$ cat src/rtl/game_round_sequencer_if.sv
// Datapath command/status bundle between game_round_sequencer (master)
// and the memory-game datapath (slave).
//   R1       clear all datapath registers and counters
//   R2       clear user-entry registers
//   E1       load setup register (switches)
//   E2       enable FPGA sequence display counter
//   E3       enable user input capture
//   E4       load result register
//   SEL      display mux: 0 = game, 1 = result
//   end_FPGA datapath finished displaying the sequence
//   end_User datapath captured the full user sequence
//   match    user sequence equals FPGA sequence
interface game_round_sequencer_if;
  logic R1, R2, E1, E2, E3, E4, SEL;
  logic end_FPGA, end_User, match;

  modport master (
    output R1, R2, E1, E2, E3, E4, SEL,
    input  end_FPGA, end_User, match
  );

  modport slave (
    input  R1, R2, E1, E2, E3, E4, SEL,
    output end_FPGA, end_User, match
  );
endinterface

$ cat src/rtl/game_round_sequencer.sv
// Control FSM for the memory game: setup, FPGA sequence display, user
// entry, compare, round advance, result. Owns the enter-key synchroniser
// and edge detector, the round counter and the user-entry timeout.
//
// Ports:
//   CLOCK     system clock
//   reset     asynchronous active-low reset
//   enter     raw active-low key, asynchronous to CLOCK
//   dp        datapath strobes (out) and status flags (in)
//   round     current round, 1-based, 0 before play
//   time_left ticks remaining while in PLAY, else 0
//   win/lose  game result, held in RESULT
//
// Optional feature macro ROUND_SPEEDUP_EN: when defined, the timeout
// shrinks by one tick per round past the first, floored at 2 ticks.
module game_round_sequencer #(
  parameter int TICK_DIV     = 50000000,
  parameter int USER_TIMEOUT = 10,
  parameter int MAX_ROUNDS   = 8,
  parameter int ROUND_W      = 4
) (
  input  logic                        CLOCK,
  input  logic                        reset,
  input  logic                        enter,
  game_round_sequencer_if.master      dp,
  output logic [ROUND_W-1:0]          round,
  output logic [ROUND_W-1:0]          time_left,
  output logic                        win,
  output logic                        lose
);

  localparam int TICK_W = (TICK_DIV > 1) ? $clog2(TICK_DIV) : 1;

  localparam logic [2:0] S_INIT   = 3'd0;
  localparam logic [2:0] S_SETUP  = 3'd1;
  localparam logic [2:0] S_SHOW   = 3'd2;
  localparam logic [2:0] S_PLAY   = 3'd3;
  localparam logic [2:0] S_CHECK  = 3'd4;
  localparam logic [2:0] S_NEXT   = 3'd5;
  localparam logic [2:0] S_RESULT = 3'd6;

  logic [2:0]         state_q, state_d;
  logic [ROUND_W-1:0] round_q, round_d;
  logic [TICK_W-1:0]  tick_q, tick_d;
  logic [ROUND_W-1:0] sec_q, sec_d;
  logic               win_q, win_d, lose_q, lose_d;
  logic               res_seen_q;
  logic               enter_s1_q, enter_s2_q, enter_s3_q;
  logic               enter_p;
  logic [ROUND_W-1:0] limit;

  // Two-flop synchroniser plus one history flop; the key is active-low,
  // so a press is a 1 -> 0 edge on the synchronised level.
  always_ff @(posedge CLOCK or negedge reset) begin
    if (!reset) begin
      enter_s1_q <= 1'b1;
      enter_s2_q <= 1'b1;
      enter_s3_q <= 1'b1;
    end else begin
      enter_s1_q <= enter;
      enter_s2_q <= enter_s1_q;
      enter_s3_q <= enter_s2_q;
    end
  end

  assign enter_p = enter_s3_q & ~enter_s2_q;

`ifdef ROUND_SPEEDUP_EN
  int lim_i;
  always_comb begin
    lim_i = USER_TIMEOUT;
    if (round_q > 1) lim_i = USER_TIMEOUT - (int'(round_q) - 1);
    if (lim_i < 2) lim_i = 2;
    limit = ROUND_W'(lim_i);
  end
`else
  assign limit = ROUND_W'(USER_TIMEOUT);
`endif

  always_comb begin
    state_d = state_q;
    round_d = round_q;
    tick_d  = '0;
    sec_d   = '0;
    win_d   = win_q;
    lose_d  = lose_q;
    case (state_q)
      S_INIT:  state_d = S_SETUP;
      S_SETUP: if (enter_p) begin
        state_d = S_SHOW;
        round_d = ROUND_W'(1);
      end
      S_SHOW:  if (dp.end_FPGA) state_d = S_PLAY;
      S_PLAY: begin
        if (tick_q == TICK_W'(TICK_DIV - 1)) begin
          tick_d = '0;
          sec_d  = (sec_q < limit) ? sec_q + 1'b1 : sec_q;
        end else begin
          tick_d = tick_q + 1'b1;
          sec_d  = sec_q;
        end
        // A finished entry in the timeout cycle still gets compared.
        if (dp.end_User) begin
          state_d = S_CHECK;
        end else if (sec_q == limit) begin
          state_d = S_RESULT;
          lose_d  = 1'b1;
        end
      end
      S_CHECK: begin
        if (!dp.match) begin
          state_d = S_RESULT;
          lose_d  = 1'b1;
        end else if (round_q == ROUND_W'(MAX_ROUNDS)) begin
          state_d = S_RESULT;
          win_d   = 1'b1;
        end else begin
          state_d = S_NEXT;
        end
      end
      S_NEXT: begin
        state_d = S_SHOW;
        round_d = round_q + 1'b1;
      end
      S_RESULT: if (enter_p) state_d = S_INIT;
      default:  state_d = S_INIT;
    endcase
    // Timer only runs while in PLAY; clear it on the way out.
    if (state_d != S_PLAY) begin
      tick_d = '0;
      sec_d  = '0;
    end
    if (state_d == S_INIT) begin
      round_d = '0;
      win_d   = 1'b0;
      lose_d  = 1'b0;
    end
  end

  always_ff @(posedge CLOCK or negedge reset) begin
    if (!reset) begin
      state_q    <= S_INIT;
      round_q    <= '0;
      tick_q     <= '0;
      sec_q      <= '0;
      win_q      <= 1'b0;
      lose_q     <= 1'b0;
      res_seen_q <= 1'b0;
    end else begin
      state_q    <= state_d;
      round_q    <= round_d;
      tick_q     <= tick_d;
      sec_q      <= sec_d;
      win_q      <= win_d;
      lose_q     <= lose_d;
      res_seen_q <= (state_q == S_RESULT);
    end
  end

  // Moore strobes; INIT is forced during reset so R1/R2 follow it.
  assign dp.R1  = (state_q == S_INIT);
  assign dp.R2  = (state_q == S_INIT) | (state_q == S_NEXT);
  assign dp.E1  = (state_q == S_SETUP);
  assign dp.E2  = (state_q == S_SHOW);
  assign dp.E3  = (state_q == S_PLAY);
  assign dp.E4  = (state_q == S_RESULT) & ~res_seen_q;
  assign dp.SEL = (state_q == S_RESULT);

  assign round     = round_q;
  assign time_left = (state_q == S_PLAY) ? limit - sec_q : '0;
  assign win       = win_q;
  assign lose      = lose_q;

endmodule

$ cat src/flat_wrapper.sv
// flat-port wrapper written by rule: the top's interface ports become plain ports
module game_round_sequencer_flat 
#(
  parameter int TICK_DIV     = 50000000,
  parameter int USER_TIMEOUT = 10,
  parameter int MAX_ROUNDS   = 8,
  parameter int ROUND_W      = 4
)
  (CLOCK, reset, enter, round, time_left, win, lose, dp_R1, dp_R2, dp_E1, dp_E2, dp_E3, dp_E4, dp_SEL, dp_end_FPGA, dp_end_User, dp_match);
  game_round_sequencer_if dp_i ();
  input  logic CLOCK;
  input  logic reset;
  input  logic enter;
  output logic [ROUND_W-1:0] round;
  output logic [ROUND_W-1:0] time_left;
  output logic win;
  output logic lose;
  output wire logic [$bits(dp_i.R1)-1:0] dp_R1;
  output wire logic [$bits(dp_i.R2)-1:0] dp_R2;
  output wire logic [$bits(dp_i.E1)-1:0] dp_E1;
  output wire logic [$bits(dp_i.E2)-1:0] dp_E2;
  output wire logic [$bits(dp_i.E3)-1:0] dp_E3;
  output wire logic [$bits(dp_i.E4)-1:0] dp_E4;
  output wire logic [$bits(dp_i.SEL)-1:0] dp_SEL;
  input wire logic [$bits(dp_i.end_FPGA)-1:0] dp_end_FPGA;
  input wire logic [$bits(dp_i.end_User)-1:0] dp_end_User;
  input wire logic [$bits(dp_i.match)-1:0] dp_match;
  assign dp_R1 = dp_i.R1;
  assign dp_R2 = dp_i.R2;
  assign dp_E1 = dp_i.E1;
  assign dp_E2 = dp_i.E2;
  assign dp_E3 = dp_i.E3;
  assign dp_E4 = dp_i.E4;
  assign dp_SEL = dp_i.SEL;
  assign dp_i.end_FPGA = dp_end_FPGA;
  assign dp_i.end_User = dp_end_User;
  assign dp_i.match = dp_match;
  game_round_sequencer #(.TICK_DIV(TICK_DIV), .USER_TIMEOUT(USER_TIMEOUT), .MAX_ROUNDS(MAX_ROUNDS), .ROUND_W(ROUND_W)) u_core (.CLOCK(CLOCK), .reset(reset), .enter(enter), .dp(dp_i), .round(round), .time_left(time_left), .win(win), .lose(lose));
endmodule
$ cat config.mk
export PLATFORM = asap7
export DESIGN_NAME = game_round_sequencer_flat
export DESIGN_NICKNAME = d
export VERILOG_FILES = /design/src/rtl/game_round_sequencer_if.sv /design/src/rtl/game_round_sequencer.sv /design/src/flat_wrapper.sv
export SDC_FILE = /design/constraint.sdc
export NUM_CORES = 1
export LEC_CHECK = 0
export BUFFER_PORTS_ARGS = -buffer_cell BUFx2_ASAP7_75t_R
export CELL_PAD_IN_SITES_DETAIL_PLACEMENT = 0
export CELL_PAD_IN_SITES_GLOBAL_PLACEMENT = 1
export CORE_AREA = 1.5 1.5 13.2 13.4
export CORNER = BC
export CTS_BUF_LIST = BUFx16f_ASAP7_75t_R
export CTS_CLUSTER_SIZE = 20
export DETAILED_ROUTE_END_ITERATION = 10
export DIE_AREA = 0 0 14.7 14.9
export MAX_ROUTING_LAYER = M5
export PLACE_DENSITY_LB_ADDON = 0.1
export SETUP_SLACK_MARGIN = 15.0
export SYNTH_ARGS = -nofsm -noshare
export SYNTH_HDL_FRONTEND = slang
export SYNTH_SLANG_ARGS = --single-unit
export TNS_END_PERCENT = 10
$ cat constraint.sdc
# times in ps, capacitances in fF
create_clock -name CLOCK -period 250 [get_ports CLOCK]
set_input_delay 50 -clock CLOCK [delete_from_list [all_inputs] [get_ports CLOCK]]
set_output_delay 50 -clock CLOCK [all_outputs]
set_load 2 [all_outputs]
==> results.sh, run 1 <==
export IMPL_status="completed"
export IMPL_nets=328
export IMPL_finalHoldViolations=0
export IMPL_die_y_um=14.90
export IMPL_relSlewSlack=0.5760
export IMPL_whs_path_depth=1
export IMPL_synth_simple_area_share=0.3138
export IMPL_report_final_setup_viol=0
export IMPL_io_buffers=22
export IMPL_place_gp_congestion=0.5161
export IMPL_arrival_ps=254
export IMPL_grt_overflow=0
export IMPL_max_cap_violations=0
export IMPL_remaining_drc_errors=0
export IMPL_grt_pass1_wl_mm=1.119
export IMPL_cts_path_max_buffers=2
export IMPL_cp_start_kind="register"
export IMPL_vias=2365
export IMPL_first_pass_iters=2
export IMPL_syn_to_final_growth_pct=27.95
export IMPL_irDropWorstVdd_uv=5552
export IMPL_power_per_cell_area_nw_per_um2=18670
export IMPL_dpl_hpwl_um=516.8
export IMPL_cts_buffers=5
export IMPL_reg2reg_depth=6
export IMPL_synth_adder_area_share=0
export IMPL_cts_sink_count=43
export IMPL_synth_compound_area_share=0.1211
export IMPL_path_class="register to register"
export IMPL_drive_gt1_frac=0.3034
export IMPL_synth_xor_area_share=0.02865
export IMPL_viasPerCell=5.782
export IMPL_grt_max_degree=38
export IMPL_drt_wirelength_per_cell_um=1.694
export IMPL_path_max_fanout=5
export IMPL_initialDrtViolationCount=73
export IMPL_power_leakage_nw=22.13
export IMPL_tns_ps=0
export IMPL_synth_avg_cell_area_um2=0.1442
export IMPL_synth_top_area_cell="DFFASRHQNx1"
export IMPL_slew_violations=0
export IMPL_die_area_um2=219.0
export IMPL_synth_cells=233
export IMPL_placed_cells=397
export IMPL_end_kind="register"
export IMPL_ys_flop_type="DFFASRHQNx1"
export IMPL_clkLatencyLatePin_ps=33
export IMPL_path_clk_slew_ps=9
export IMPL_cts_tree="done"
export IMPL_num_rows=43
export IMPL_initial_core_util=0.2481
export IMPL_worstHoldPathType="primary input to register"
export IMPL_ys_ff_latch=43
export IMPL_synth_comb_area_leader="simple AND/OR/NAND/NOR gates"
export IMPL_worst_pin_slew_ps=135.7
export IMPL_antenna_diode_count=0
export IMPL_synth_distinct_cells=27
export IMPL_max_freq_mhz=4245
export IMPL_period_needed_ps=235.6
export IMPL_required_ps=268
export IMPL_htree_levels=2
export IMPL_grt_pass1_vias=2189
export IMPL_grt_use_total=0.05355
export IMPL_cts_root_buf="BUFx16f"
export IMPL_wl_um=693
export IMPL_clock_skew_ps=2.103
export IMPL_core_area_um2=135.4
export IMPL_synth_warnings=1
export IMPL_die_x_um=14.70
export IMPL_boundaryPins=23
export IMPL_yosysSeqAreaShare=0.4852
export IMPL_final_area_um2=42.98
export IMPL_postPlaceCellArea_um2=40.85
export IMPL_grt_setup_unrepaired="true"
export IMPL_synthesis_area_um2=33.59
export IMPL_final_cell_mix="43 x DFFASRHQNx1, 43 x TIEHIx1, 28 x AND3x1"
export IMPL_fin_crit_sh=0.9423
export IMPL_synth_top_cell_area_share=0.4852
export IMPL_ctsHoldBuffers=0
export IMPL_final_antenna_net_count=0
export IMPL_final_cells=409
export IMPL_synthArstFlopShare=1.000
export IMPL_synth_area_leaders="DFFASRHQNx1 49%, AND3x1 7.3%, NAND2x1 5.5%"
synthesized netlist by cell type, types with 3 or more instances:
library cell	number
INVx1	25
OA21x2	9
AND4x1	4
OR5x1	4
BUFx2	6
NOR2x1	9
OR2x2	12
DFFASRHQNx1	43
AND2x2	12
AO21x1	7
OR4x1	8
OR3x1	13
OAI21x1	10
XOR2x2	4
AOI211x1	3
AND3x1	28
NAND2x1	21
metal layers:
| layer | routed length [um] | track usage | up-vias |
|---|---|---|---|
| M7 | 0 | - | - |
| M6 | 0 | - | 0 |
| M5 | 27 | 0.02011 | 0 |
| M4 | 28 | 0.01354 | 17 |
| M3 | 325 | 0.07539 | 64 |
| M2 | 312 | 0.09331 | 1355 |
| M1 | - | - | 929 |
critical path: stages (launching register included):
cell and delay, ps:
DFFASRHQNx1 43, OR5x1 38, OR5x1 41, OR3x2 34, OR3x1 26, XOR2x2 25
AND2x2 14
registers in the layout, indices dropped and copies added (netlist names), 3 cells and up:
signal and flops:
u_core.tick_q 26, u_core.round 4, u_core.sec_q 4, u_core.state_q 3
report_power, final:
| group | internal (mW) | switching [mW] |
|---|---|---|
| sequential | 0.190 | 0.0219 |
| combinational | 0.126 | 0.171 |
| clock | 0.185 | 0.107 |
| total | 0.502 | 0.301 |
worst paths after layout:
check	startpoint	end	slack, ps
max in group asynchronous	reset	u_core.round[3]	157
worst max-delay path	u_core.tick_q[4]	u_core.tick_q[25]	14
worst max register to register	u_core.tick_q[4]	u_core.tick_q[25]	14
min in group asynchronous	reset	u_core.sec_q[3]	45
worst min register to register	u_core.enter_s1_q	u_core.enter_s2_q	32
worst min-delay path	enter	u_core.enter_s1_q	17
layout make-up:
type	instances	area [um2]
Clock inverter	3	0.1604
Sequential cell	43	16.30
Clock buffer	5	1.604
Tap cell	86	2.508
Tie cell	43	1.881
Inverter	25	1.094
Multi-Input combinational cell	157	15.59
Timing Repair Buffer	47	3.849
Fill cell	701	92.44
cells by family after synthesis:
group                  Yosys count
AO/OA/AOI/OAI                   36
XOR/XNOR                         6
buffers and inverters           32
flip-flops                      43
other                            1
AND/OR/NAND/NOR                115
what timing repair did:
action	in CTS	in global routing
gates resized for setup	0	1
setup endpoints to repair	5	9
setup buffers	2	2
pin swaps	0	2
metrics by stage:
stage	hold WS, ps	power (mW)	utilization	worst slack (ps)
2_1_floorplan	24.21	0.4310	-	-5.223
3_3_place_gp	30.89	0.5119	0.3017	16.79
3_5_place_dp	31.40	0.5103	0.3017	15.95
4_1_cts	14.74	0.8152	0.3160	13.99
5_1_grt	15.50	0.8401	0.3174	8.529
6_report	16.93	0.8023	0.3174	14.42
Note: power is estimated with default switching activity, not from simulation.
==> run 2: changes to the inputs <==
- CELL_PAD_IN_SITES_DETAIL_PLACEMENT: 0 -> unset
- CELL_PAD_IN_SITES_GLOBAL_PLACEMENT: 1 -> unset
- PLACE_DENSITY_LB_ADDON: 0.1 -> unset
==> run 2 against run 1 <==
Cell count shrank 0.73%. Critical path depth unchanged. Sequential cell count stayed put. Fmax grew 0.87%. Register-to-register slack better by 2 ps. Wire length down 8.8%. Clock skew up 0.68 ps.
==> results.sh, run 2 (synthesized netlist as in run 1, its figures left out) <==
export IMPL_num_rows=43
export IMPL_tns_ps=0
export IMPL_crit_chain="OR5x1 > OR5x1 > OR4x2 > OR4x1 > NAND2x1 > AND3x2"
export IMPL_status="completed"
export IMPL_r2r_start="u_core.tick_q[4]"
export IMPL_nets=325
export IMPL_largest_reg_flops=26
export IMPL_hp_start="enter"
export IMPL_drt_wirelength_per_cell_um=1.557
export IMPL_crit_slowest_cell="DFFASRHQNx1"
export IMPL_grt_max_degree=28
export IMPL_grt_pass1_wl_mm=1.045
export IMPL_cts_tree="done"
export IMPL_vias=2418
export IMPL_cts_path_max_buffers=2
export IMPL_hold_slack_ps=16.63
export IMPL_path_class="register to register"
export IMPL_m4_length_um=52
export IMPL_report_final_setup_viol=0
export IMPL_power_leakage_nw=21.68
export IMPL_path_max_fanout=5
export IMPL_wl_um=632
export IMPL_cts_sink_count=43
export IMPL_ctsHoldBuffers=0
export IMPL_gr_usage_m4=0.01299
export IMPL_final_cells=406
export IMPL_final_cell_mix="43 x DFFASRHQNx1, 43 x TIEHIx1, 28 x AND3x1"
export IMPL_die_area_um2=219.0
export IMPL_nFillCells=603
export IMPL_reg2reg_slack_ps=16
export IMPL_min_to="u_core.enter_s1_q"
export IMPL_top_usage_layer="M2"
export IMPL_die_y_um=14.90
export IMPL_first_pass_iters=3
export IMPL_worst_pin_slew_ps=104.5
export IMPL_max_freq_mhz=4282
export IMPL_slew_violations=0
export IMPL_placed_cells=393
export IMPL_required_ps=270
export IMPL_max_cap_violations=0
export IMPL_io_buffers=22
export IMPL_viasPerCell=5.956
export IMPL_antenna_diode_count=0
export IMPL_wl_m3_um=291
export IMPL_arrival_ps=253
export IMPL_core_area_um2=135.4
export IMPL_grt_overflow=0
export IMPL_final_antenna_net_count=0
export IMPL_die_x_um=14.70
export IMPL_r2r_end="u_core.tick_q[23]"
export IMPL_worstHoldPathType="primary input to register"
export IMPL_initialDrtViolationCount=60
export IMPL_fin_crit_sh=0.9342
export IMPL_whs_path_depth=1
export IMPL_grt_use_m2=0.09144
export IMPL_finalHoldViolations=0
export IMPL_clkLatencyLatePin_ps=33
export IMPL_initial_core_util=0.2481
export IMPL_clock_skew_ps=2.786
export IMPL_relSlewSlack=0.6736
export IMPL_drive_gt1_frac=0.2938
export IMPL_regMostFlops="u_core.tick_q"
export IMPL_cp_common_cell="OR5x1"
export IMPL_cts_root_buf="BUFx16f"
export IMPL_use_m3=0.06587
export IMPL_grt_pass1_vias=2160
export IMPL_reg2reg_depth=6
export IMPL_grt_setup_unrepaired="true"
export IMPL_dpl_hpwl_um=481.9
export IMPL_boundaryPins=23
export IMPL_wl_m2_um=280
export IMPL_irDropWorstVdd_uv=7413
export IMPL_period_needed_ps=233.5
export IMPL_cp_start_kind="register"
export IMPL_max_stage_delay_ps=42
export IMPL_end_kind="register"
export IMPL_p_total_mw=0.7928
export IMPL_grt_use_total=0.04695
export IMPL_power_per_cell_area_nw_per_um2=18570
export IMPL_place_gp_congestion=0.5356
export IMPL_path_clk_slew_ps=10
export IMPL_htree_levels=2
export IMPL_cts_buffers=5
export IMPL_syn_to_final_growth_pct=27.13
export IMPL_remaining_drc_errors=0
-- run 2: cell types whose count changed in the layout (fill, tap and decap cells not counted), sizes merged --
cell / change
BUF: -3
-- run 2: what timing repair did --
action | CTS | global route
setup endpoints to repair | 3 | 9
endpoints found under the hold margin | 0 | 0
setup buffers | 3 | 2
pin swaps | 2 | 1
resized for setup | 0 | 1
-- run 2: report_power, final --
group / switching (mW) / internal, mW
registers: 0.0247 / 0.190
clock network: 0.102 / 0.185
logic: 0.169 / 0.123
-- run 2: routing by layer --
metal / up-vias / share of wire
M1: 923 / -
M2: 1363 / 0.44
M3: 124 / 0.46
M4: 8 / 0.082
M5: 0 / 0.013
M6: 0 / 0
M7: - / 0
-- run 2: final cells by class --
class | instances | area, um2 | area share
inverters | 25 | 1.094 | 0.02561
tie cells | 43 | 1.881 | 0.04404
well taps | 86 | 2.508 | 0.05872
multi-input cells | 157 | 15.59 | 0.3650
repair buffers | 44 | 3.587 | 0.08399
clock inverters | 3 | 0.1458 | 0.003414
flip-flops and latches | 43 | 16.30 | 0.3817
clock buffers | 5 | 1.604 | 0.03756
-- run 2: worst max path at each step --
stage / startpoint / end / slack, ps / cells past startpoint
final: u_core.tick_q[4] / u_core.tick_q[23] / 16 / 6
after global routing: u_core.tick_q[4] / u_core.tick_q[23] / 10 / 6
after CTS: u_core.tick_q[12] / u_core.tick_q[25] / 15 / 6
after detailed placement: u_core.tick_q[3] / u_core.tick_q[23] / 14 / 6
after global placement: u_core.tick_q[4] / u_core.tick_q[23] / 17 / 6
after floorplan: u_core.tick_q[1] / u_core.tick_q[23] / -5 / 7
-- run 2: metrics by stage --
step                instance area, um2  setup slack [ps]    util
finish                           42.70             16.45  0.3154
global route                     42.70             9.753  0.3154
CTS                              42.52             14.73  0.3140
detailed placement               40.50             13.91  0.2991
global placement                 40.50             17.46  0.2991
floorplan                        35.43            -5.223       -
-- run 2: worst max-delay path: cells and delay by family, from the launching register on --
kind | cells | cell delay (ps)
and+or+nand+nor | 6 | 177
DFF | 1 | 42
==> run 3: changes to the inputs <==
- BUFFER_PORTS_ARGS: -buffer_cell BUFx2_ASAP7_75t_R -> -buffer_cell BUFx4_ASAP7_75t_R
- CAP_MARGIN: unset -> 20
==> run 3 against run 2 <==
First-iteration DRC count rose by 13%. Via count fell by 5.8%. Fmax fell by 1.6%. Worst setup slack got worse by 3.9 ps. Clock power barely moved. Core utilization rose by 0.28 points. Worst hold slack improved by 5.2 ps. Sequential power barely moved. Critical path type unchanged. Non-clock buffer count fell by 3. Combinational power rose by 6.8%. Sequential cell count did not move. Cell count fell by 0.74%.
==> results.sh, run 3 (synthesized netlist as in run 1, its figures left out) <==
export IMPL_status="completed"
export IMPL_report_final_setup_viol=0
export IMPL_drive_gt1_frac=0.2871
export IMPL_grt_use_total=0.04571
export IMPL_remaining_drc_errors=0
export IMPL_die_x_um=14.70
export IMPL_io_buffers=22
export IMPL_cp_start_kind="register"
export IMPL_drt_wirelength_per_cell_um=1.524
export IMPL_nFillCells=631
export IMPL_path_max_fanout=6
export IMPL_grt_pass1_vias=2138
export IMPL_cts_buffers=5
export IMPL_tns_ps=0
export IMPL_max_cap_violations=0
export IMPL_final_area_um2=43.08
export IMPL_slew_violations=0
export IMPL_arrival_ps=255
export IMPL_boundaryPins=23
export IMPL_num_rows=43
export IMPL_worst_pin_slew_ps=81.81
export IMPL_crit_slowest_cell="DFFASRHQNx1"
export IMPL_wl_um=614
export IMPL_grt_max_degree=44
export IMPL_cts_path_max_buffers=2
export IMPL_grt_pass1_wl_mm=1.018
export IMPL_clkLatencyLatePin_ps=33
export IMPL_nets=322
export IMPL_core_area_um2=135.4
export IMPL_worstHoldPathType="primary input to register"
export IMPL_multi_input_area_um2=15.57
export IMPL_ctsHoldBuffers=0
export IMPL_finalHoldViolations=0
export IMPL_period_needed_ps=237.4
export IMPL_fin_crit_sh=0.9497
export IMPL_initial_core_util=0.2481
export IMPL_vias=2278
export IMPL_cts_root_buf="BUFx16f"
export IMPL_final_antenna_net_count=0
export IMPL_initialDrtViolationCount=68
export IMPL_path_class="register to register"
export IMPL_place_gp_congestion=0.5458
export IMPL_end_kind="register"
export IMPL_regMostFlops="u_core.tick_q"
export IMPL_cp_common_cell="OR5x1"
export IMPL_power_per_cell_area_nw_per_um2=18850
export IMPL_grt_overflow=0
export IMPL_irDropWorstVdd_uv=4619
export IMPL_cts_sink_count=43
export IMPL_viasPerCell=5.653
export IMPL_htree_levels=2
export IMPL_die_area_um2=219.0
export IMPL_max_stage_delay_ps=43
export IMPL_antenna_diode_count=0
export IMPL_crit_chain="OR5x1 > OR5x1 > OR4x2 > OR4x1 > NAND2x1 > AND3x2"
export IMPL_required_ps=268
export IMPL_dpl_hpwl_um=469.3
export IMPL_relSlewSlack=0.7444
export IMPL_die_y_um=14.90
export IMPL_grt_setup_unrepaired="true"
export IMPL_largest_reg_flops=26
export IMPL_postPlaceCellArea_um2=40.97
export IMPL_cts_tree="done"
export IMPL_final_cell_mix="43 x DFFASRHQNx1, 43 x TIEHIx1, 28 x AND3x1"
export IMPL_power_leakage_nw=22.00
export IMPL_max_freq_mhz=4212
export IMPL_first_pass_iters=3
export IMPL_syn_to_final_growth_pct=28.26
export IMPL_regArea_um2=16.30
export IMPL_path_clk_slew_ps=9
export IMPL_clock_skew_ps=2.885
[run 3: worst paths after layout]
path	from	depth (start not counted)	slack, ps	endpoint
min in group asynchronous	reset	1	32	u_core.sec_q[3]
hold reg to reg	u_core.enter_s1_q	1	32	u_core.enter_s2_q
setup / recovery	u_core.tick_q[4]	6	13	u_core.tick_q[23]
hold / removal	enter	1	22	u_core.enter_s1_q
max in group asynchronous	reset	1	176	u_core.enter_s3_q
setup reg to reg	u_core.tick_q[4]	6	13	u_core.tick_q[23]
[run 3: worst max-delay path: cells and delay by family, from the launching register on]
kind,cells,cell delay (ps)
flip-flops,1,43
AND/OR/NAND/NOR,6,178
[run 3: metal layers]
metal,wire length (um),part of all wire,global-route usage,vias to the layer above
M3,283,0.46,0.06410,66
M5,8,0.013,0.006641,0
M7,0,0,-,-
M6,0,0,-,0
M4,34,0.055,0.01317,8
M1,-,-,-,917
M2,288,0.47,0.08798,1287
[run 3: where the power goes]
| part | leakage, nW | internal [mW] | total (mW) | switching, mW |
|---|---|---|---|---|
| sequential | 4.39 | 0.190 | 0.214 | 0.0243 |
| clock | 1.70 | 0.185 | 0.286 | 0.101 |
| combinational | 15.9 | 0.145 | 0.312 | 0.167 |
| total | 22.0 | 0.520 | 0.812 | 0.292 |
[run 3: area by class of cell]
| class | instances | area share |
|---|---|---|
| clock buffer | 5 | 0.03723 |
| clock inverter | 3 | 0.003384 |
| inverter | 25 | 0.02572 |
| multi-input combinational | 157 | 0.3614 |
| sequential | 43 | 0.3783 |
| tap | 86 | 0.05821 |
| tie | 43 | 0.04365 |
| timing repair buffer | 41 | 0.09205 |
[run 3: through the flow]
step / worst slack, ps / hold slack [ps] / utilization / std cells / power, mW
after detailed placement: 14.80 / 31.62 / 0.3025 / 391 / 0.5231
after floorplan: -5.223 / 24.21 / - / 275 / 0.4310
after CTS: 13.16 / 21.85 / 0.3162 / 400 / 0.8162
after global routing: 9.076 / 21.32 / 0.3182 / 403 / 0.8440
final: 12.57 / 21.79 / 0.3182 / 403 / 0.8122
after global placement: 18.36 / 31.03 / 0.3025 / 391 / 0.5221
[run 3: timing repair]
item / CTS / global route
endpoints found under the setup margin: 6 / 13
gates resized for setup: 1 / 0
pin swaps: 0 / 3
setup buffers: 1 / 3
hold endpoints to repair: 0 / 0
gates cloned: 0 / 0
